`src/rtl/pipe_stage_reg.sv`:
```
// Pipeline stage register with optional two-entry skid buffer, synchronous flush
// and saturating stall/bubble performance counters.
`timescale 1ns/1ps
module pipe_stage_reg #(
    parameter int DATA_W = 32,
    parameter int CTRL_W = 9,
    parameter int SKID   = 1,
    parameter int CNT_W  = 16
) (
    input  logic              clk,
    input  logic              rst,
    input  logic              flush,
    input  logic              cnt_clr,
    input  logic              up_valid,
    output logic              up_ready,
    input  logic [CTRL_W-1:0] up_ctrl,
    input  logic [DATA_W-1:0] up_data,
    output logic              dn_valid,
    input  logic              dn_ready,
    output logic [CTRL_W-1:0] dn_ctrl,
    output logic [DATA_W-1:0] dn_data,
    output logic [CNT_W-1:0]  stall_cnt,
    output logic [CNT_W-1:0]  bubble_cnt
);

    typedef enum logic [1:0] {EMPTY, ONE, TWO} state_t;

    state_t            state, state_next;
    logic [CTRL_W-1:0] main_ctrl, main_ctrl_next, skid_ctrl, skid_ctrl_next;
    logic [DATA_W-1:0] main_data, main_data_next, skid_data, skid_data_next;
    logic              xfer_in, xfer_out;

    assign dn_valid = (state != EMPTY);
    assign dn_data  = main_data;
    assign dn_ctrl  = dn_valid ? main_ctrl : '0;

    // The skid variant derives up_ready from state alone, keeping dn_ready off the upstream path.
    generate
        if (SKID != 0) begin : g_skid
            assign up_ready = !rst && !flush && (state != TWO);
        end else begin : g_single
            assign up_ready = !rst && !flush && (!dn_valid || dn_ready);
        end
    endgenerate

    assign xfer_in  = up_valid && up_ready;
    assign xfer_out = dn_valid && dn_ready && !flush;

    always_ff @(posedge clk or posedge rst) begin
        if (rst) begin
            state     <= EMPTY;
            main_ctrl <= '0;
            main_data <= '0;
            skid_ctrl <= '0;
            skid_data <= '0;
        end else begin
            state     <= state_next;
            main_ctrl <= main_ctrl_next;
            main_data <= main_data_next;
            skid_ctrl <= skid_ctrl_next;
            skid_data <= skid_data_next;
        end
    end

    always_comb begin
        state_next     = state;
        main_ctrl_next = main_ctrl;
        main_data_next = main_data;
        skid_ctrl_next = skid_ctrl;
        skid_data_next = skid_data;
        if (flush) begin
            state_next     = EMPTY;
            main_ctrl_next = '0;
            main_data_next = '0;
            skid_ctrl_next = '0;
            skid_data_next = '0;
        end else begin
            case (state)
                EMPTY: begin
                    if (xfer_in) begin
                        main_ctrl_next = up_ctrl;
                        main_data_next = up_data;
                        state_next     = ONE;
                    end
                end
                ONE: begin
                    if (xfer_in && xfer_out) begin
                        main_ctrl_next = up_ctrl;
                        main_data_next = up_data;
                    end else if (xfer_in) begin
                        if (SKID != 0) begin
                            skid_ctrl_next = up_ctrl;
                            skid_data_next = up_data;
                            state_next     = TWO;
                        end
                    end else if (xfer_out) begin
                        state_next = EMPTY;
                    end
                end
                TWO: begin
                    // Skid entry is cleared once promoted so it never holds stale payload.
                    if (xfer_out) begin
                        main_ctrl_next = skid_ctrl;
                        main_data_next = skid_data;
                        skid_ctrl_next = '0;
                        skid_data_next = '0;
                        state_next     = ONE;
                    end
                end
                default: state_next = EMPTY;
            endcase
        end
    end

    always_ff @(posedge clk or posedge rst) begin
        if (rst) begin
            stall_cnt  <= '0;
            bubble_cnt <= '0;
        end else if (cnt_clr) begin
            stall_cnt  <= '0;
            bubble_cnt <= '0;
        end else begin
            if (dn_valid && !dn_ready && (stall_cnt != '1))
                stall_cnt <= stall_cnt + CNT_W'(1);
            if (!dn_valid && (bubble_cnt != '1))
                bubble_cnt <= bubble_cnt + CNT_W'(1);
        end
    end

endmodule
```
`config.mk`:
```
export PLATFORM = asap7
export DESIGN_NAME = pipe_stage_reg
export DESIGN_NICKNAME = d
export VERILOG_FILES = /design/src/rtl/pipe_stage_reg.sv
export SDC_FILE = /design/constraint.sdc
export NUM_CORES = 1
export LEC_CHECK = 0
export ABC_AREA = 1
export BUFFER_PORTS_ARGS = -buffer_cell BUFx4_ASAP7_75t_R
export CAP_MARGIN = 20
export CORE_ASPECT_RATIO = 2
export CORE_MARGIN = 1.5
export CORE_UTILIZATION = 54
export CORNER = TC
export CTS_BUF_LIST = BUFx2_ASAP7_75t_R
export DETAILED_ROUTE_END_ITERATION = 8
export PLACE_DENSITY = 0.87
export SETUP_SLACK_MARGIN = 30.0
export SYNTH_ARGS = -nofsm -noshare
export SYNTH_HDL_FRONTEND = slang
export SYNTH_SLANG_ARGS = --single-unit
```
`constraint.sdc`:
```
# times in ps, capacitances in fF
create_clock -name clk -period 340 [get_ports clk]
set_input_delay 0 -clock clk [delete_from_list [all_inputs] [get_ports clk]]
set_output_delay 0 -clock clk [all_outputs]
set_load 2 [all_outputs]
```
==> results of run 1 <==
==> synthesized netlist by cell type <==
cell type / count
BUFx6f_ASAP7_75t_R: 12
BUFx2_ASAP7_75t_R: 23
BUFx3_ASAP7_75t_R: 13
NOR2x2_ASAP7_75t_R: 16
AO31x2_ASAP7_75t_R: 1
NOR3x1_ASAP7_75t_R: 47
NAND2x2_ASAP7_75t_R: 5
XOR2x2_ASAP7_75t_R: 4
OR2x2_ASAP7_75t_R: 1
OR4x1_ASAP7_75t_R: 1
NOR2x1_ASAP7_75t_R: 83
NAND3x1_ASAP7_75t_R: 54
INVx1_ASAP7_75t_R: 112
AND3x4_ASAP7_75t_R: 1
NAND2x1_ASAP7_75t_R: 77
INVx3_ASAP7_75t_R: 4
TIEHIx1_ASAP7_75t_R: 1
INVx2_ASAP7_75t_R: 5
DFFASRHQNx1_ASAP7_75t_R: 116
BUFx4f_ASAP7_75t_R: 9
AOI21x1_ASAP7_75t_R: 20
AND3x1_ASAP7_75t_R: 48
OR3x1_ASAP7_75t_R: 3
AO21x1_ASAP7_75t_R: 97
BUFx12f_ASAP7_75t_R: 1
OA21x2_ASAP7_75t_R: 46
NOR3x2_ASAP7_75t_R: 1
AND2x2_ASAP7_75t_R: 11
OAI21x1_ASAP7_75t_R: 18
==> state kept, by name (all words and copies together), names as in the netlist <==
| register | count |
|---|---|
| state | 2 |
| dn_data | 32 |
| main_ctrl | 9 |
| stall_cnt | 16 |
| skid_data | 32 |
| skid_ctrl | 9 |
| bubble_cnt | 16 |
==> worst paths after layout <==
path / start / to / slack [ps] / depth (start not counted)
worst max register to register: state[1]$_DFFE_PP0P_ / dn_data[19]$_DFFE_PP0P_ / 31 / 8
worst max-delay path: state[1]$_DFFE_PP0P_ / dn_data[19]$_DFFE_PP0P_ / 31 / 8
worst min register to register: bubble_cnt[3]$_DFFE_PP0P_ / bubble_cnt[3]$_DFFE_PP0P_ / 61 / 1
worst min-delay path: rst / dn_data[6]$_DFFE_PP0P_ / -5 / 6
min in group clk: up_data[17] / skid_data[17]$_DFFE_PP0P_ / 13 / 7
max in group asynchronous: rst / bubble_cnt[13]$_DFFE_PP0P_ / 197 / 6
==> where the power goes <==
group          leakage, uW  switching (uW)  internal, uW  total (uW)
sequential          0.0185            45.5           386         432
clock              0.00212             160          65.5         226
combinational       0.0848             285           257         542
==> cell families (layout without fill, tap and decap cells) <==
logic type	count (synthesis)	count (layout)	share of synthesized area, %
AOI/OAI and AO/OA	182	182	15.76
xor gates and xnor gates	4	4	0.5666
buffers and inverters	179	455	10.03
DFF	116	116	38.84
other	1	116	0.03863
and+or+nand+nor	348	348	34.77
==> cell usage in the layout, fill, tap and decap left out, types with 5 or more instances in the layout <==
master / instances
BUFx4_ASAP7_75t_R: 121
NOR2x2_ASAP7_75t_R: 16
TIEHIx1_ASAP7_75t_R: 116
BUFx6f_ASAP7_75t_R: 8
NAND3x1_ASAP7_75t_R: 54
OAI21x1_ASAP7_75t_R: 18
NAND2x2_ASAP7_75t_R: 5
NAND2x1_ASAP7_75t_R: 77
INVx3_ASAP7_75t_R: 7
NOR3x1_ASAP7_75t_R: 45
AND3x1_ASAP7_75t_R: 48
AO21x1_ASAP7_75t_R: 97
OA21x2_ASAP7_75t_R: 46
BUFx3_ASAP7_75t_R: 28
NOR2x1_ASAP7_75t_R: 83
INVx1_ASAP7_75t_R: 112
AND2x2_ASAP7_75t_R: 11
DFFASRHQNx1_ASAP7_75t_R: 116
BUFx2_ASAP7_75t_R: 161
AOI21x1_ASAP7_75t_R: 20
INVx2_ASAP7_75t_R: 11
==> per-stage QoR <==
step,power (uW),cell area [sq um],instances,hold slack [ps]
2_1_floorplan,812.6,118.3,945,15.70
3_3_place_gp,934.1,132.2,1186,41.26
3_5_place_dp,941.9,132.2,1186,41.55
4_1_cts,1193,145.0,1361,0.1426
5_1_grt,1243,146.3,1371,5.596
6_report,1200,146.3,1371,-4.905
==> routing by layer <==
layer | up-vias | GRT usage (%)
M3 | 468 | 22.28
M7 | - | 0
M1 | 3299 | -
M2 | 4671 | 19.00
M5 | 0 | 2.642
M6 | 0 | 0
M4 | 71 | 2.380
==> worst max-delay path: cells and delay by family (launching register included) <==
family | cells | cell delay, ps
AOI/OAI and AO/OA | 2 | 51
buffers and inverters | 3 | 94
DFF | 1 | 74
and+or+nand+nor | 3 | 65
==> layout make-up <==
class | count | share of cell area (%)
timing repair buffer | 303 | 18.51
sequential | 116 | 30.05
tap | 150 | 2.989
tie | 116 | 3.467
inverter | 121 | 3.766
clock inverter | 13 | 0.6078
clock buffer | 18 | 0.8967
multi-input combinational | 534 | 39.71
==> repair_timing <==
| item | in CTS | in global routing |
|---|---|---|
| cloned | 0 | 1 |
| endpoints found under the hold margin | 220 | 17 |
| endpoints found under the setup margin | 74 | 39 |
| gates resized for setup | 0 | 6 |
| setup buffers | 5 | 5 |
| pin swaps | 1 | 3 |
| hold buffers | 139 | 4 |
==> flow_summary.html, run 1 <==
<table>
<tr><th>Metric</th><th>Value</th></tr>
<tr><th colspan="2">Setup path</th></tr>
<tr><td>Top cell by count, worst path</td><td>BUFx3_ASAP7_75t_R</td></tr>
<tr><td>Critical path class</td><td>flop to flop</td></tr>
<tr><td>Max FO, Critical Path</td><td>23</td></tr>
<tr><td>Slowest-stage cell, CP</td><td>DFFASRHQNx1_ASAP7_75t_R</td></tr>
<tr><td>Critical Path RT</td><td>409 ps</td></tr>
<tr><td>Arrival time reported for the critical path endpoint</td><td>~380 ps</td></tr>
<tr><td>Setup crit end kind</td><td>flop</td></tr>
<tr><td>Cell-by-cell listing of the critical path</td><td>BUFx3 -&gt; INVx2 -&gt; NAND2x1 -&gt; AO31x2 -&gt; OAI21x1 -&gt; BUFx3 -&gt; NOR3x1 -&gt; NOR2x2</td></tr>
<tr><td>Critical path launch point type</td><td>flop</td></tr>
<tr><td>Worst path max stage delay</td><td>74 ps</td></tr>
<tr><th colspan="2">Die</th></tr>
<tr><td>Floorplan core area</td><td>206.7 sq um</td></tr>
<tr><td>Chip height</td><td>23.48 microns</td></tr>
<tr><td>Die area</td><td>between 300 and 400 sq um</td></tr>
<tr><td>Starting Density</td><td>between 50 and 60%</td></tr>
<tr><td>Number of standard-cell rows in the floorplan</td><td>75</td></tr>
<tr><td>Io pins</td><td>122</td></tr>
<tr><td>Overall die width</td><td>about 13 microns</td></tr>
<tr><th colspan="2">CTS</th></tr>
<tr><td>Root cell of the clock tree</td><td>BUFx2_ASAP7_75t_R</td></tr>
<tr><td>Maximum clock insertion buffer count</td><td>2</td></tr>
<tr><td>Clock slew seen by the registers of the worst setup and hold paths</td><td>between 30 and 40 ps</td></tr>
<tr><td>Clock sink count</td><td>116</td></tr>
<tr><td>Num CTS Buffers</td><td>17</td></tr>
<tr><td>CTS tree</td><td>done</td></tr>
<tr><td>Max H-tree Level</td><td>4</td></tr>
<tr><td>Worst-skew pair later-pin latency</td><td>84 ps</td></tr>
<tr><th colspan="2">Detailed routing</th></tr>
<tr><td>Number of iterations in the first detailed-routing pass</td><td>3</td></tr>
<tr><td>Routed length on M4</td><td>193 microns</td></tr>
<tr><td>M3 wire len</td><td>1418 microns</td></tr>
<tr><td>Count of vias placed by the detailed router</td><td>8509</td></tr>
<tr><td>Top layer reached by signal wires</td><td>M5</td></tr>
<tr><td>Antenna-violating nets left</td><td>0</td></tr>
<tr><td>M2 routed wirelength after detailed routing</td><td>778 microns</td></tr>
<tr><td>Starting DRC count in detailed routing</td><td>123</td></tr>
<tr><td>Wire per inst</td><td>1.794 microns</td></tr>
<tr><td>Post-detailed-route via-to-cell ratio</td><td>roughly 6.2</td></tr>
<tr><td>Drc violations</td><td>0</td></tr>
<tr><td>Sum of routed wire length over all layers</td><td>2459 microns</td></tr>
<tr><th colspan="2">Timing</th></tr>
<tr><td>Number of max-slew violations in the final report</td><td>67</td></tr>
<tr><td>Headroom to the max-slew limit</td><td>-25.66%</td></tr>
<tr><td>Pin slew with the least headroom to its limit</td><td>approximately 400 ps</td></tr>
<tr><td>Hold Vio Cnt, Final</td><td>1</td></tr>
<tr><td>Final worst path period need</td><td>approximately 310 ps</td></tr>
<tr><td>Worst Slack Setup Final</td><td>31.00 ps</td></tr>
<tr><td>Setup TNS</td><td>0 ps</td></tr>
<tr><td>Period utilization</td><td>approximately nine tenths</td></tr>
<tr><td>Unrepaired setup endpoints after global routing</td><td>yes</td></tr>
<tr><td>Final hold slack</td><td>-4.905 ps</td></tr>
<tr><td>Final setup violation count</td><td>0</td></tr>
<tr><td>Top achievable clock speed</td><td>3236 MHz</td></tr>
<tr><td>Worst setup skew after layout</td><td>between 6 and 7 ps</td></tr>
<tr><th colspan="2">Synthesis</th></tr>
<tr><td>Fraction of the yosys area taken by sequential cells</td><td>38.84%</td></tr>
<tr><td>Yosys Warn Count</td><td>1</td></tr>
<tr><td>Post-synth design cell area</td><td>113.2 sq um</td></tr>
<tr><td>Distinct cells, synth</td><td>29</td></tr>
<tr><td>Largest area contributor in the netlist</td><td>DFFASRHQNx1_ASAP7_75t_R</td></tr>
<tr><td>Cells after Synth</td><td>830</td></tr>
<tr><td>Number of register bits inferred by synthesis</td><td>116</td></tr>
<tr><td>Avg Inst Size Synth</td><td>approximately 0.14 sq um</td></tr>
<tr><td>Area share of the leading cell type in the synthesized netlist</td><td>38.84%</td></tr>
<tr><td>Most area-consuming cells after synthesis</td><td>DFFASRHQNx1_ASAP7_75t_R, NAND3x1_ASAP7_75t_R, AO21x1_ASAP7_75t_R, NOR3x1_ASAP7_75t_R, NOR2x1_ASAP7_75t_R</td></tr>
<tr><th colspan="2">Layout</th></tr>
<tr><td>Fraction of layout cells with a size suffix above 1</td><td>35.30%</td></tr>
<tr><td>FF/Latch Area</td><td>~44 sq um</td></tr>
<tr><td>Area added between synthesis and finish</td><td>29.24%</td></tr>
<tr><td>Final core utilization</td><td>70.81%</td></tr>
<tr><td>Antenna cells</td><td>0</td></tr>
<tr><td>Final-layout fill cell count</td><td>1021</td></tr>
<tr><td>Area of the multi-input gates</td><td>58.12 sq um</td></tr>
<tr><td>Nets@finish</td><td>1256</td></tr>
<tr><th colspan="2">Placement</th></tr>
<tr><td>GPL Wtd Cong</td><td>between 0.5 and 0.6</td></tr>
<tr><td>HPWL Detailed</td><td>1707 microns</td></tr>
<tr><td>Place WS</td><td>25.43 ps</td></tr>
<tr><td>Number of buffers inserted by port buffering</td><td>121</td></tr>
<tr><th colspan="2">Global routing</th></tr>
<tr><td>Maximum number of pins on one net before global-route repair</td><td>~120</td></tr>
<tr><td>Number of global-route vias before repair</td><td>8122</td></tr>
<tr><td>Remaining Overflow, GRT</td><td>0</td></tr>
<tr><td>Wire length of the first global-routing pass</td><td>3944 microns</td></tr>
<tr><td>Gr usage total</td><td>9.618%</td></tr>
<tr><th colspan="2">Status</th></tr>
<tr><td>Violated checks</td><td>hold timing, slew limit</td></tr>
<tr><td>Outcome</td><td>finished, violations left</td></tr>
<tr><th colspan="2">Job</th></tr>
<tr><td>Number of max-capacitance violations reported</td><td>0</td></tr>
<tr><th colspan="2">Power and ir drop</th></tr>
<tr><td>Areal power density over the cells</td><td>8197 nW/um^2</td></tr>
<tr><td>Worst IR drop on VDD</td><td>0.004010 V</td></tr>
<tr><td>Leakage</td><td>0.1055 uW</td></tr>
<tr><th colspan="2">Min path</th></tr>
<tr><td>Type of the most critical hold path</td><td>input pin to async pin</td></tr>
</table>
(Power assumes the default switching activity.)
==> run 2, diff against run 1 <==
- CORE_UTILIZATION: 54 -> 40
- PLACE_DENSITY: 0.87 -> 0.7
==> run 2 against run 1 <==
  * The run now ends clean
  * Via count down 2.9%
  * Setup slack improved by 10 ps
  * Combinational power decreased by 2%
  * Core utilization down 18 points
  * Maximum frequency grew 3.4%
  * Hold slack gained 9.9 ps
  * Critical path type unchanged
==> flow_summary.html, run 2 (synthesis gave the netlist of run 1 again) <==
<table>
<tr><th>Metric</th><th>Value</th></tr>
<tr><th colspan="2">Status</th></tr>
<tr><td>Outcome</td><td>complete, no violations</td></tr>
<tr><th colspan="2">CTS</th></tr>
<tr><td>Num CTS Buffers</td><td>17</td></tr>
<tr><td>Max H-tree Level</td><td>4</td></tr>
<tr><td>Clock sink count</td><td>116</td></tr>
<tr><td>Clock slew seen by the registers of the worst setup and hold paths</td><td>approximately 34 ps</td></tr>
<tr><td>CTS tree</td><td>done</td></tr>
<tr><td>Worst-skew pair later-pin latency</td><td>84 ps</td></tr>
<tr><td>Maximum clock insertion buffer count</td><td>2</td></tr>
<tr><td>Root cell of the clock tree</td><td>BUFx2_ASAP7_75t_R</td></tr>
<tr><th colspan="2">Layout</th></tr>
<tr><td>Final core utilization</td><td>52.53%</td></tr>
<tr><td>Post-route cell area</td><td>146.6 sq um</td></tr>
<tr><td>Commonest non-fill, non-tap cell in the layout</td><td>BUFx2_ASAP7_75t_R</td></tr>
<tr><td>Fraction of layout cells with a size suffix above 1</td><td>34.79%</td></tr>
<tr><td>Most used cells in the layout excluding fill and tap cells</td><td>BUFx2_ASAP7_75t_R, BUFx4_ASAP7_75t_R, DFFASRHQNx1_ASAP7_75t_R, TIEHIx1_ASAP7_75t_R, INVx1_ASAP7_75t_R</td></tr>
<tr><td>FF/Latch Area</td><td>43.97 sq um</td></tr>
<tr><td>Nets@finish</td><td>1250</td></tr>
<tr><td>Area added between synthesis and finish</td><td>29.46%</td></tr>
<tr><td>Area of the multi-input gates</td><td>slightly below 60 sq um</td></tr>
<tr><td>Final-layout fill cell count</td><td>1448</td></tr>
<tr><td>Antenna cells</td><td>0</td></tr>
<tr><td>Finished Layout Cells</td><td>1390</td></tr>
<tr><th colspan="2">Timing</th></tr>
<tr><td>Unrepaired setup endpoints after global routing</td><td>no</td></tr>
<tr><td>Number of max-slew violations in the final report</td><td>0</td></tr>
<tr><td>Headroom to the max-slew limit</td><td>27.34%</td></tr>
<tr><td>Pin slew with the least headroom to its limit</td><td>232.5 ps</td></tr>
<tr><td>Top achievable clock speed</td><td>about 3300 MHz</td></tr>
<tr><td>Final worst path period need</td><td>298.8 ps</td></tr>
<tr><td>Final setup violation count</td><td>0</td></tr>
<tr><td>Hold Vio Cnt, Final</td><td>0</td></tr>
<tr><td>Setup TNS</td><td>0 ps</td></tr>
<tr><td>Worst setup skew after layout</td><td>7.005 ps</td></tr>
<tr><td>Period utilization</td><td>~88%</td></tr>
<tr><th colspan="2">Setup path</th></tr>
<tr><td>Max FO, Critical Path</td><td>between 40 and 50</td></tr>
<tr><td>Critical Path RT</td><td>404 ps</td></tr>
<tr><td>Critical path class</td><td>flop to flop</td></tr>
<tr><td>Endpoint of the worst register-to-register path</td><td>skid_ctrl[4]$_DFFE_PP0P_</td></tr>
<tr><td>Number of cells on the worst reg-to-reg path</td><td>10</td></tr>
<tr><td>Critical path launch point type</td><td>flop</td></tr>
<tr><td>Setup slack of the most critical reg-to-reg path</td><td>41 ps</td></tr>
<tr><td>Arrival time reported for the critical path endpoint</td><td>363 ps</td></tr>
<tr><td>Worst flop-to-flop path startpoint</td><td>state[0]$_DFFE_PP0P_</td></tr>
<tr><td>Setup crit end kind</td><td>flop</td></tr>
<tr><th colspan="2">Global routing</th></tr>
<tr><td>Number of global-route vias before repair</td><td>7893</td></tr>
<tr><td>Maximum number of pins on one net before global-route repair</td><td>117</td></tr>
<tr><td>Remaining Overflow, GRT</td><td>0</td></tr>
<tr><td>Wire length of the first global-routing pass</td><td>3925 microns</td></tr>
<tr><td>Gr usage total</td><td>7.471%</td></tr>
<tr><th colspan="2">Power and ir drop</th></tr>
<tr><td>Net Sw Frac</td><td>40.18%</td></tr>
<tr><td>Leakage</td><td>roughly 0.11 uW</td></tr>
<tr><td>Clock share of power</td><td>19.3%</td></tr>
<tr><td>Worst IR drop on VDD</td><td>between 0.002 and 0.003 V</td></tr>
<tr><td>Internal power</td><td>713.6 uW</td></tr>
<tr><td>Areal power density over the cells</td><td>8140 nW/um^2</td></tr>
<tr><td>Combinational share of power</td><td>44.6%</td></tr>
<tr><td>Switching component of the power</td><td>479.5 uW</td></tr>
<tr><td>Flop pwr share</td><td>between 30% and 40%</td></tr>
<tr><th colspan="2">Detailed routing</th></tr>
<tr><td>Drc violations</td><td>0</td></tr>
<tr><td>Sum of routed wire length over all layers</td><td>2431 microns</td></tr>
<tr><td>Antenna-violating nets left</td><td>0</td></tr>
<tr><td>Post-detailed-route via-to-cell ratio</td><td>approximately 5.9</td></tr>
<tr><td>Starting DRC count in detailed routing</td><td>193</td></tr>
<tr><td>Number of iterations in the first detailed-routing pass</td><td>3</td></tr>
<tr><td>Wire per inst</td><td>1.749 microns</td></tr>
<tr><td>Count of vias placed by the detailed router</td><td>8263</td></tr>
<tr><th colspan="2">Placement</th></tr>
<tr><td>GPL Wtd Cong</td><td>roughly 0.52</td></tr>
<tr><td>HPWL Detailed</td><td>1729 microns</td></tr>
<tr><td>Number of buffers inserted by port buffering</td><td>approximately 120</td></tr>
<tr><td>Placed standard-cell area</td><td>133.2 sq um</td></tr>
<tr><td># placed instances</td><td>approximately 1200</td></tr>
<tr><th colspan="2">Die</th></tr>
<tr><td>Die area</td><td>399.1 sq um</td></tr>
<tr><td>Floorplan core area</td><td>279.1 sq um</td></tr>
<tr><td>Chip height</td><td>26.79 microns</td></tr>
<tr><td>Number of standard-cell rows in the floorplan</td><td>87</td></tr>
<tr><td>Starting Density</td><td>40.57%</td></tr>
<tr><td>Io pins</td><td>approximately 120</td></tr>
<tr><td>Overall die width</td><td>14.90 microns</td></tr>
<tr><th colspan="2">Job</th></tr>
<tr><td>Number of max-capacitance violations reported</td><td>0</td></tr>
<tr><th colspan="2">Min path</th></tr>
<tr><td>Type of the most critical hold path</td><td>input pin to async pin</td></tr>
</table>
run 2: layout make-up:
type	instances	area share (%)
inverters	121	3.760
clock buffers	21	1.044
multi-input cells	535	39.55
flip-flops and latches	116	30.00
clock inverters	11	0.5172
tie cells	116	3.461
well taps	174	3.461
repair buffers	296	18.21
run 2: worst max-delay path by stage:
stage | endpoint | slack [ps] | start
after global placement | dn_data[5]$_DFFE_PP0P_ | 33 | state[0]$_DFFE_PP0P_
final | skid_ctrl[4]$_DFFE_PP0P_ | 41 | state[0]$_DFFE_PP0P_
after floorplan | skid_data[10]$_DFFE_PP0P_ | 45 | rst
after CTS | stall_cnt[15]$_DFFE_PP0P_ | 37 | stall_cnt[11]$_DFFE_PP0P_
after detailed placement | dn_data[29]$_DFFE_PP0P_ | 27 | state[0]$_DFFE_PP0P_
after global routing | skid_ctrl[4]$_DFFE_PP0P_ | 31 | state[0]$_DFFE_PP0P_
run 2: worst max-delay path: stages, from the launching register on:
cell	delay, ps
DFFASRHQNx1_ASAP7_75t_R	66
BUFx6f_ASAP7_75t_R	26
INVx3_ASAP7_75t_R	11
NOR2x2_ASAP7_75t_R	13
NOR2x2_ASAP7_75t_R	15
NAND2x2_ASAP7_75t_R	15
OAI21x1_ASAP7_75t_R	22
INVx3_ASAP7_75t_R	12
BUFx10_ASAP7_75t_R	34
AO21x1_ASAP7_75t_R	36
NAND2x1_ASAP7_75t_R	13
run 2: metal layers:
layer	share of wire (%)	vias to the layer above	global-route usage [%]	routed length (microns)
M1	-	3291	-	-
M2	36	4561	15.40	883
M3	54	361	16.42	1317
M4	6.7	50	2.142	164
M5	2.7	0	2.144	65
M6	0	0	0	0
M7	0	-	0	0
run 2: through the flow:
stage / hold slack (ps) / power, uW / worst slack [ps]
detailed placement: 41.82 / 938.4 / 27.12
floorplan: 15.70 / 812.6 / 45.01
global placement: 41.45 / 934.2 / 33.15
finish: 5.004 / 1193 / 41.20
CTS: 5.626 / 1197 / 36.51
global route: 2.376 / 1245 / 30.71
run 2: power groups by stage:
stage	combinational, uW	sequential (uW)	clock, uW
floorplan	380	433	0
global placement	491	444	0
detailed placement	494	444	0
CTS	529	432	237
global route	561	435	249
finish	533	431	230
run 2: what timing repair did:
action                                  CTS  global route
gates resized for setup                   0             1
pin swaps                                 0             1
hold buffers                            140             0
endpoints found under the setup margin   45             6
cloned                                    0             1
hold endpoints to repair                226             0
setup buffers                             2             5
==> run 3, diff against run 2 <==
- CORE_UTILIZATION: 40 -> 35
- CTS_CLUSTER_SIZE: not set -> 12
- GPL_TIMING_DRIVEN: not set -> 0
- PLACE_DENSITY: 0.7 -> 0.64
==> run 3 against run 2 <==
  * Critical path depth fell by 1
  * Non-clock buffer count rose by 36
  * Core utilization fell by 5.5 points
  * Sequential cell count did not move
  * Hold slack improved by 6.6 ps
  * Via count rose by 2.8%
  * First-iteration DRC count fell by 4.1%
  * Global-route usage barely moved
  * Clock power barely moved
==> flow_summary.html, run 3 (synthesis gave the netlist of run 1 again) <==
<table>
<tr><th>Metric</th><th>Value</th></tr>
<tr><th colspan="2">Status</th></tr>
<tr><td>Outcome</td><td>complete, no violations</td></tr>
<tr><th colspan="2">Setup path</th></tr>
<tr><td>Cell-by-cell listing of the critical path</td><td>BUFx6f -&gt; NAND2x2 -&gt; NOR2x1 -&gt; NAND2x2 -&gt; OAI21x1 -&gt; BUFx6f -&gt; BUFx3 -&gt; OA21x2 -&gt; NOR2x2</td></tr>
<tr><td>Critical Path RT</td><td>408 ps</td></tr>
<tr><td>Worst path max stage delay</td><td>67 ps</td></tr>
<tr><td>Critical path class</td><td>flop to flop</td></tr>
<tr><td>Max FO, Critical Path</td><td>10</td></tr>
<tr><td>Setup crit end kind</td><td>flop</td></tr>
<tr><td>Critical path launch point type</td><td>flop</td></tr>
<tr><td>Arrival time reported for the critical path endpoint</td><td>368 ps</td></tr>
<tr><td>Slowest-stage cell, CP</td><td>DFFASRHQNx1_ASAP7_75t_R</td></tr>
<tr><th colspan="2">CTS</th></tr>
<tr><td>Clock slew seen by the registers of the worst setup and hold paths</td><td>36 ps</td></tr>
<tr><td>Max H-tree Level</td><td>4</td></tr>
<tr><td>Num CTS Buffers</td><td>17</td></tr>
<tr><td>Root cell of the clock tree</td><td>BUFx2_ASAP7_75t_R</td></tr>
<tr><td>Clock sink count</td><td>116</td></tr>
<tr><td>CTS tree</td><td>done</td></tr>
<tr><td>Worst-skew pair later-pin latency</td><td>between 80 and 90 ps</td></tr>
<tr><td>Maximum clock insertion buffer count</td><td>2</td></tr>
<tr><th colspan="2">Timing</th></tr>
<tr><td>Worst setup skew after layout</td><td>7.732 ps</td></tr>
<tr><td>Period utilization</td><td>88.22%</td></tr>
<tr><td>Final setup violation count</td><td>0</td></tr>
<tr><td>Setup TNS</td><td>0 ps</td></tr>
<tr><td>Headroom to the max-slew limit</td><td>33.35%</td></tr>
<tr><td>Pin slew with the least headroom to its limit</td><td>213.3 ps</td></tr>
<tr><td>Top achievable clock speed</td><td>about 3300 MHz</td></tr>
<tr><td>Unrepaired setup endpoints after global routing</td><td>yes</td></tr>
<tr><td>Hold Vio Cnt, Final</td><td>0</td></tr>
<tr><td>Number of max-slew violations in the final report</td><td>0</td></tr>
<tr><td>Final worst path period need</td><td>299.9 ps</td></tr>
<tr><th colspan="2">Die</th></tr>
<tr><td>Starting Density</td><td>35.53%</td></tr>
<tr><td>Io pins</td><td>approximately 120</td></tr>
<tr><td>Chip height</td><td>28.44 microns</td></tr>
<tr><td>Floorplan core area</td><td>between 300 and 400 sq um</td></tr>
<tr><td>Number of standard-cell rows in the floorplan</td><td>93</td></tr>
<tr><td>Die area</td><td>447.0 sq um</td></tr>
<tr><td>Overall die width</td><td>15.72 microns</td></tr>
<tr><th colspan="2">Global routing</th></tr>
<tr><td>Wire length of the first global-routing pass</td><td>4265 microns</td></tr>
<tr><td>Gr usage total</td><td>7.520%</td></tr>
<tr><td>Maximum number of pins on one net before global-route repair</td><td>89</td></tr>
<tr><td>Remaining Overflow, GRT</td><td>0</td></tr>
<tr><td>Number of global-route vias before repair</td><td>8272</td></tr>
<tr><th colspan="2">Detailed routing</th></tr>
<tr><td>Drc violations</td><td>0</td></tr>
<tr><td>Antenna-violating nets left</td><td>0</td></tr>
<tr><td>Count of vias placed by the detailed router</td><td>8492</td></tr>
<tr><td>Post-detailed-route via-to-cell ratio</td><td>5.910</td></tr>
<tr><td>Starting DRC count in detailed routing</td><td>185</td></tr>
<tr><td>Sum of routed wire length over all layers</td><td>2710 microns</td></tr>
<tr><td>Wire per inst</td><td>1.886 microns</td></tr>
<tr><td>Number of iterations in the first detailed-routing pass</td><td>4</td></tr>
<tr><th colspan="2">Placement</th></tr>
<tr><td>Number of buffers inserted by port buffering</td><td>120</td></tr>
<tr><td>GPL Wtd Cong</td><td>0.5764</td></tr>
<tr><td>HPWL Detailed</td><td>slightly above 2000 microns</td></tr>
<tr><th colspan="2">Power and ir drop</th></tr>
<tr><td>Leakage</td><td>0.1095 uW</td></tr>
<tr><td>Worst IR drop on VDD</td><td>0.001986 V</td></tr>
<tr><td>Areal power density over the cells</td><td>a little over 8000 nW/um^2</td></tr>
<tr><td>Power Total</td><td>1218 uW</td></tr>
<tr><th colspan="2">Layout</th></tr>
<tr><td>Most used cells in the layout excluding fill and tap cells</td><td>BUFx2_ASAP7_75t_R, BUFx4_ASAP7_75t_R, DFFASRHQNx1_ASAP7_75t_R, TIEHIx1_ASAP7_75t_R, INVx1_ASAP7_75t_R</td></tr>
<tr><td>Commonest non-fill, non-tap cell in the layout</td><td>BUFx2_ASAP7_75t_R</td></tr>
<tr><td>Antenna cells</td><td>0</td></tr>
<tr><td>Fraction of layout cells with a size suffix above 1</td><td>36.77%</td></tr>
<tr><td>Nets@finish</td><td>1285</td></tr>
<tr><td>Area added between synthesis and finish</td><td>32.35%</td></tr>
<tr><th colspan="2">Min path</th></tr>
<tr><td>Type of the most critical hold path</td><td>input pin to flop</td></tr>
<tr><th colspan="2">Job</th></tr>
<tr><td>Number of max-capacitance violations reported</td><td>0</td></tr>
</table>
## run 3: cell count changes in the layout (fill, tap and decap cells not counted), sizes merged
cell,change
AOI21,-1
BUF,+35
INV,+1
## run 3: repair_timing
item	in CTS	in global routing
pin swaps	1	1
hold endpoints to repair	221	9
gates cloned	0	0
hold buffers	143	3
setup buffers	3	5
setup endpoints to repair	21	71
gates resized for setup	1	6
## run 3: worst paths after layout
kind / startpoint / end / slack [ps] / cells after the start
max: state[0]$_DFFE_PP0P_ / dn_data[19]$_DFFE_PP0P_ / 40 / 9
max in group asynchronous: rst / bubble_cnt[9]$_DFFE_PP0P_ / 203 / 7
max reg2reg: state[0]$_DFFE_PP0P_ / dn_data[19]$_DFFE_PP0P_ / 40 / 9
min: up_data[17] / skid_data[17]$_DFFE_PP0P_ / 12 / 7
min reg2reg: bubble_cnt[3]$_DFFE_PP0P_ / bubble_cnt[3]$_DFFE_PP0P_ / 61 / 1
min in group asynchronous: rst / skid_data[5]$_DFFE_PP0P_ / 16 / 6
## run 3: metal layers
| layer | global-route usage, % | wire length (microns) | part of all wire (%) | up-vias |
|---|---|---|---|---|
| M7 | 0 | 0 | 0 | - |
| M6 | 0 | 0 | 0 | 0 |
| M5 | 2.237 | 86 | 3.2 | 0 |
| M4 | 2.181 | 187 | 6.9 | 67 |
| M3 | 17.10 | 1495 | 55 | 345 |
| M2 | 14.73 | 940 | 35 | 4721 |
| M1 | - | - | - | 3359 |
## run 3: cell type report
cell class,instances,area [sq um]
Fill cell,1733,168.8
Multi-Input combinational cell,534,57.91
Sequential cell,116,43.97
Timing Repair Buffer,274,23.65
Buffer,58,6.007
Inverter,121,5.526
Tap cell,186,5.424
Tie cell,116,5.074
Clock buffer,20,1.458
Clock inverter,12,0.8311
## run 3: report_power, final
group	switching (uW)	leakage, uW	internal (uW)
clock network	161	0.00221	70.6
logic	291	0.0887	267
registers	42.5	0.0185	386
## run 3: through the flow
stage | instances | hold slack (ps) | setup slack [ps] | cell area, sq um | utilization (%)
5_1_grt | 1437 | 2.044 | 28.48 | 149.9 | 47.03
6_report | 1437 | 11.62 | 40.05 | 149.9 | 47.03
3_3_place_gp | 1251 | 52.77 | -34.29 | 136.0 | 42.67
4_1_cts | 1429 | 3.058 | 30.52 | 149.0 | 46.76
2_1_floorplan | 945 | 15.70 | 45.01 | 118.3 | -
3_5_place_dp | 1251 | 53.81 | -37.75 | 136.0 | 42.67
## run 3: critical path, delay by kind of cell (launching register included)
kind,cells,cell delay (ps)
buffers and inverters,3,81
flip-flops,1,67
AND/OR/NAND/NOR,4,77
AO/OA/AOI/OAI,2,50
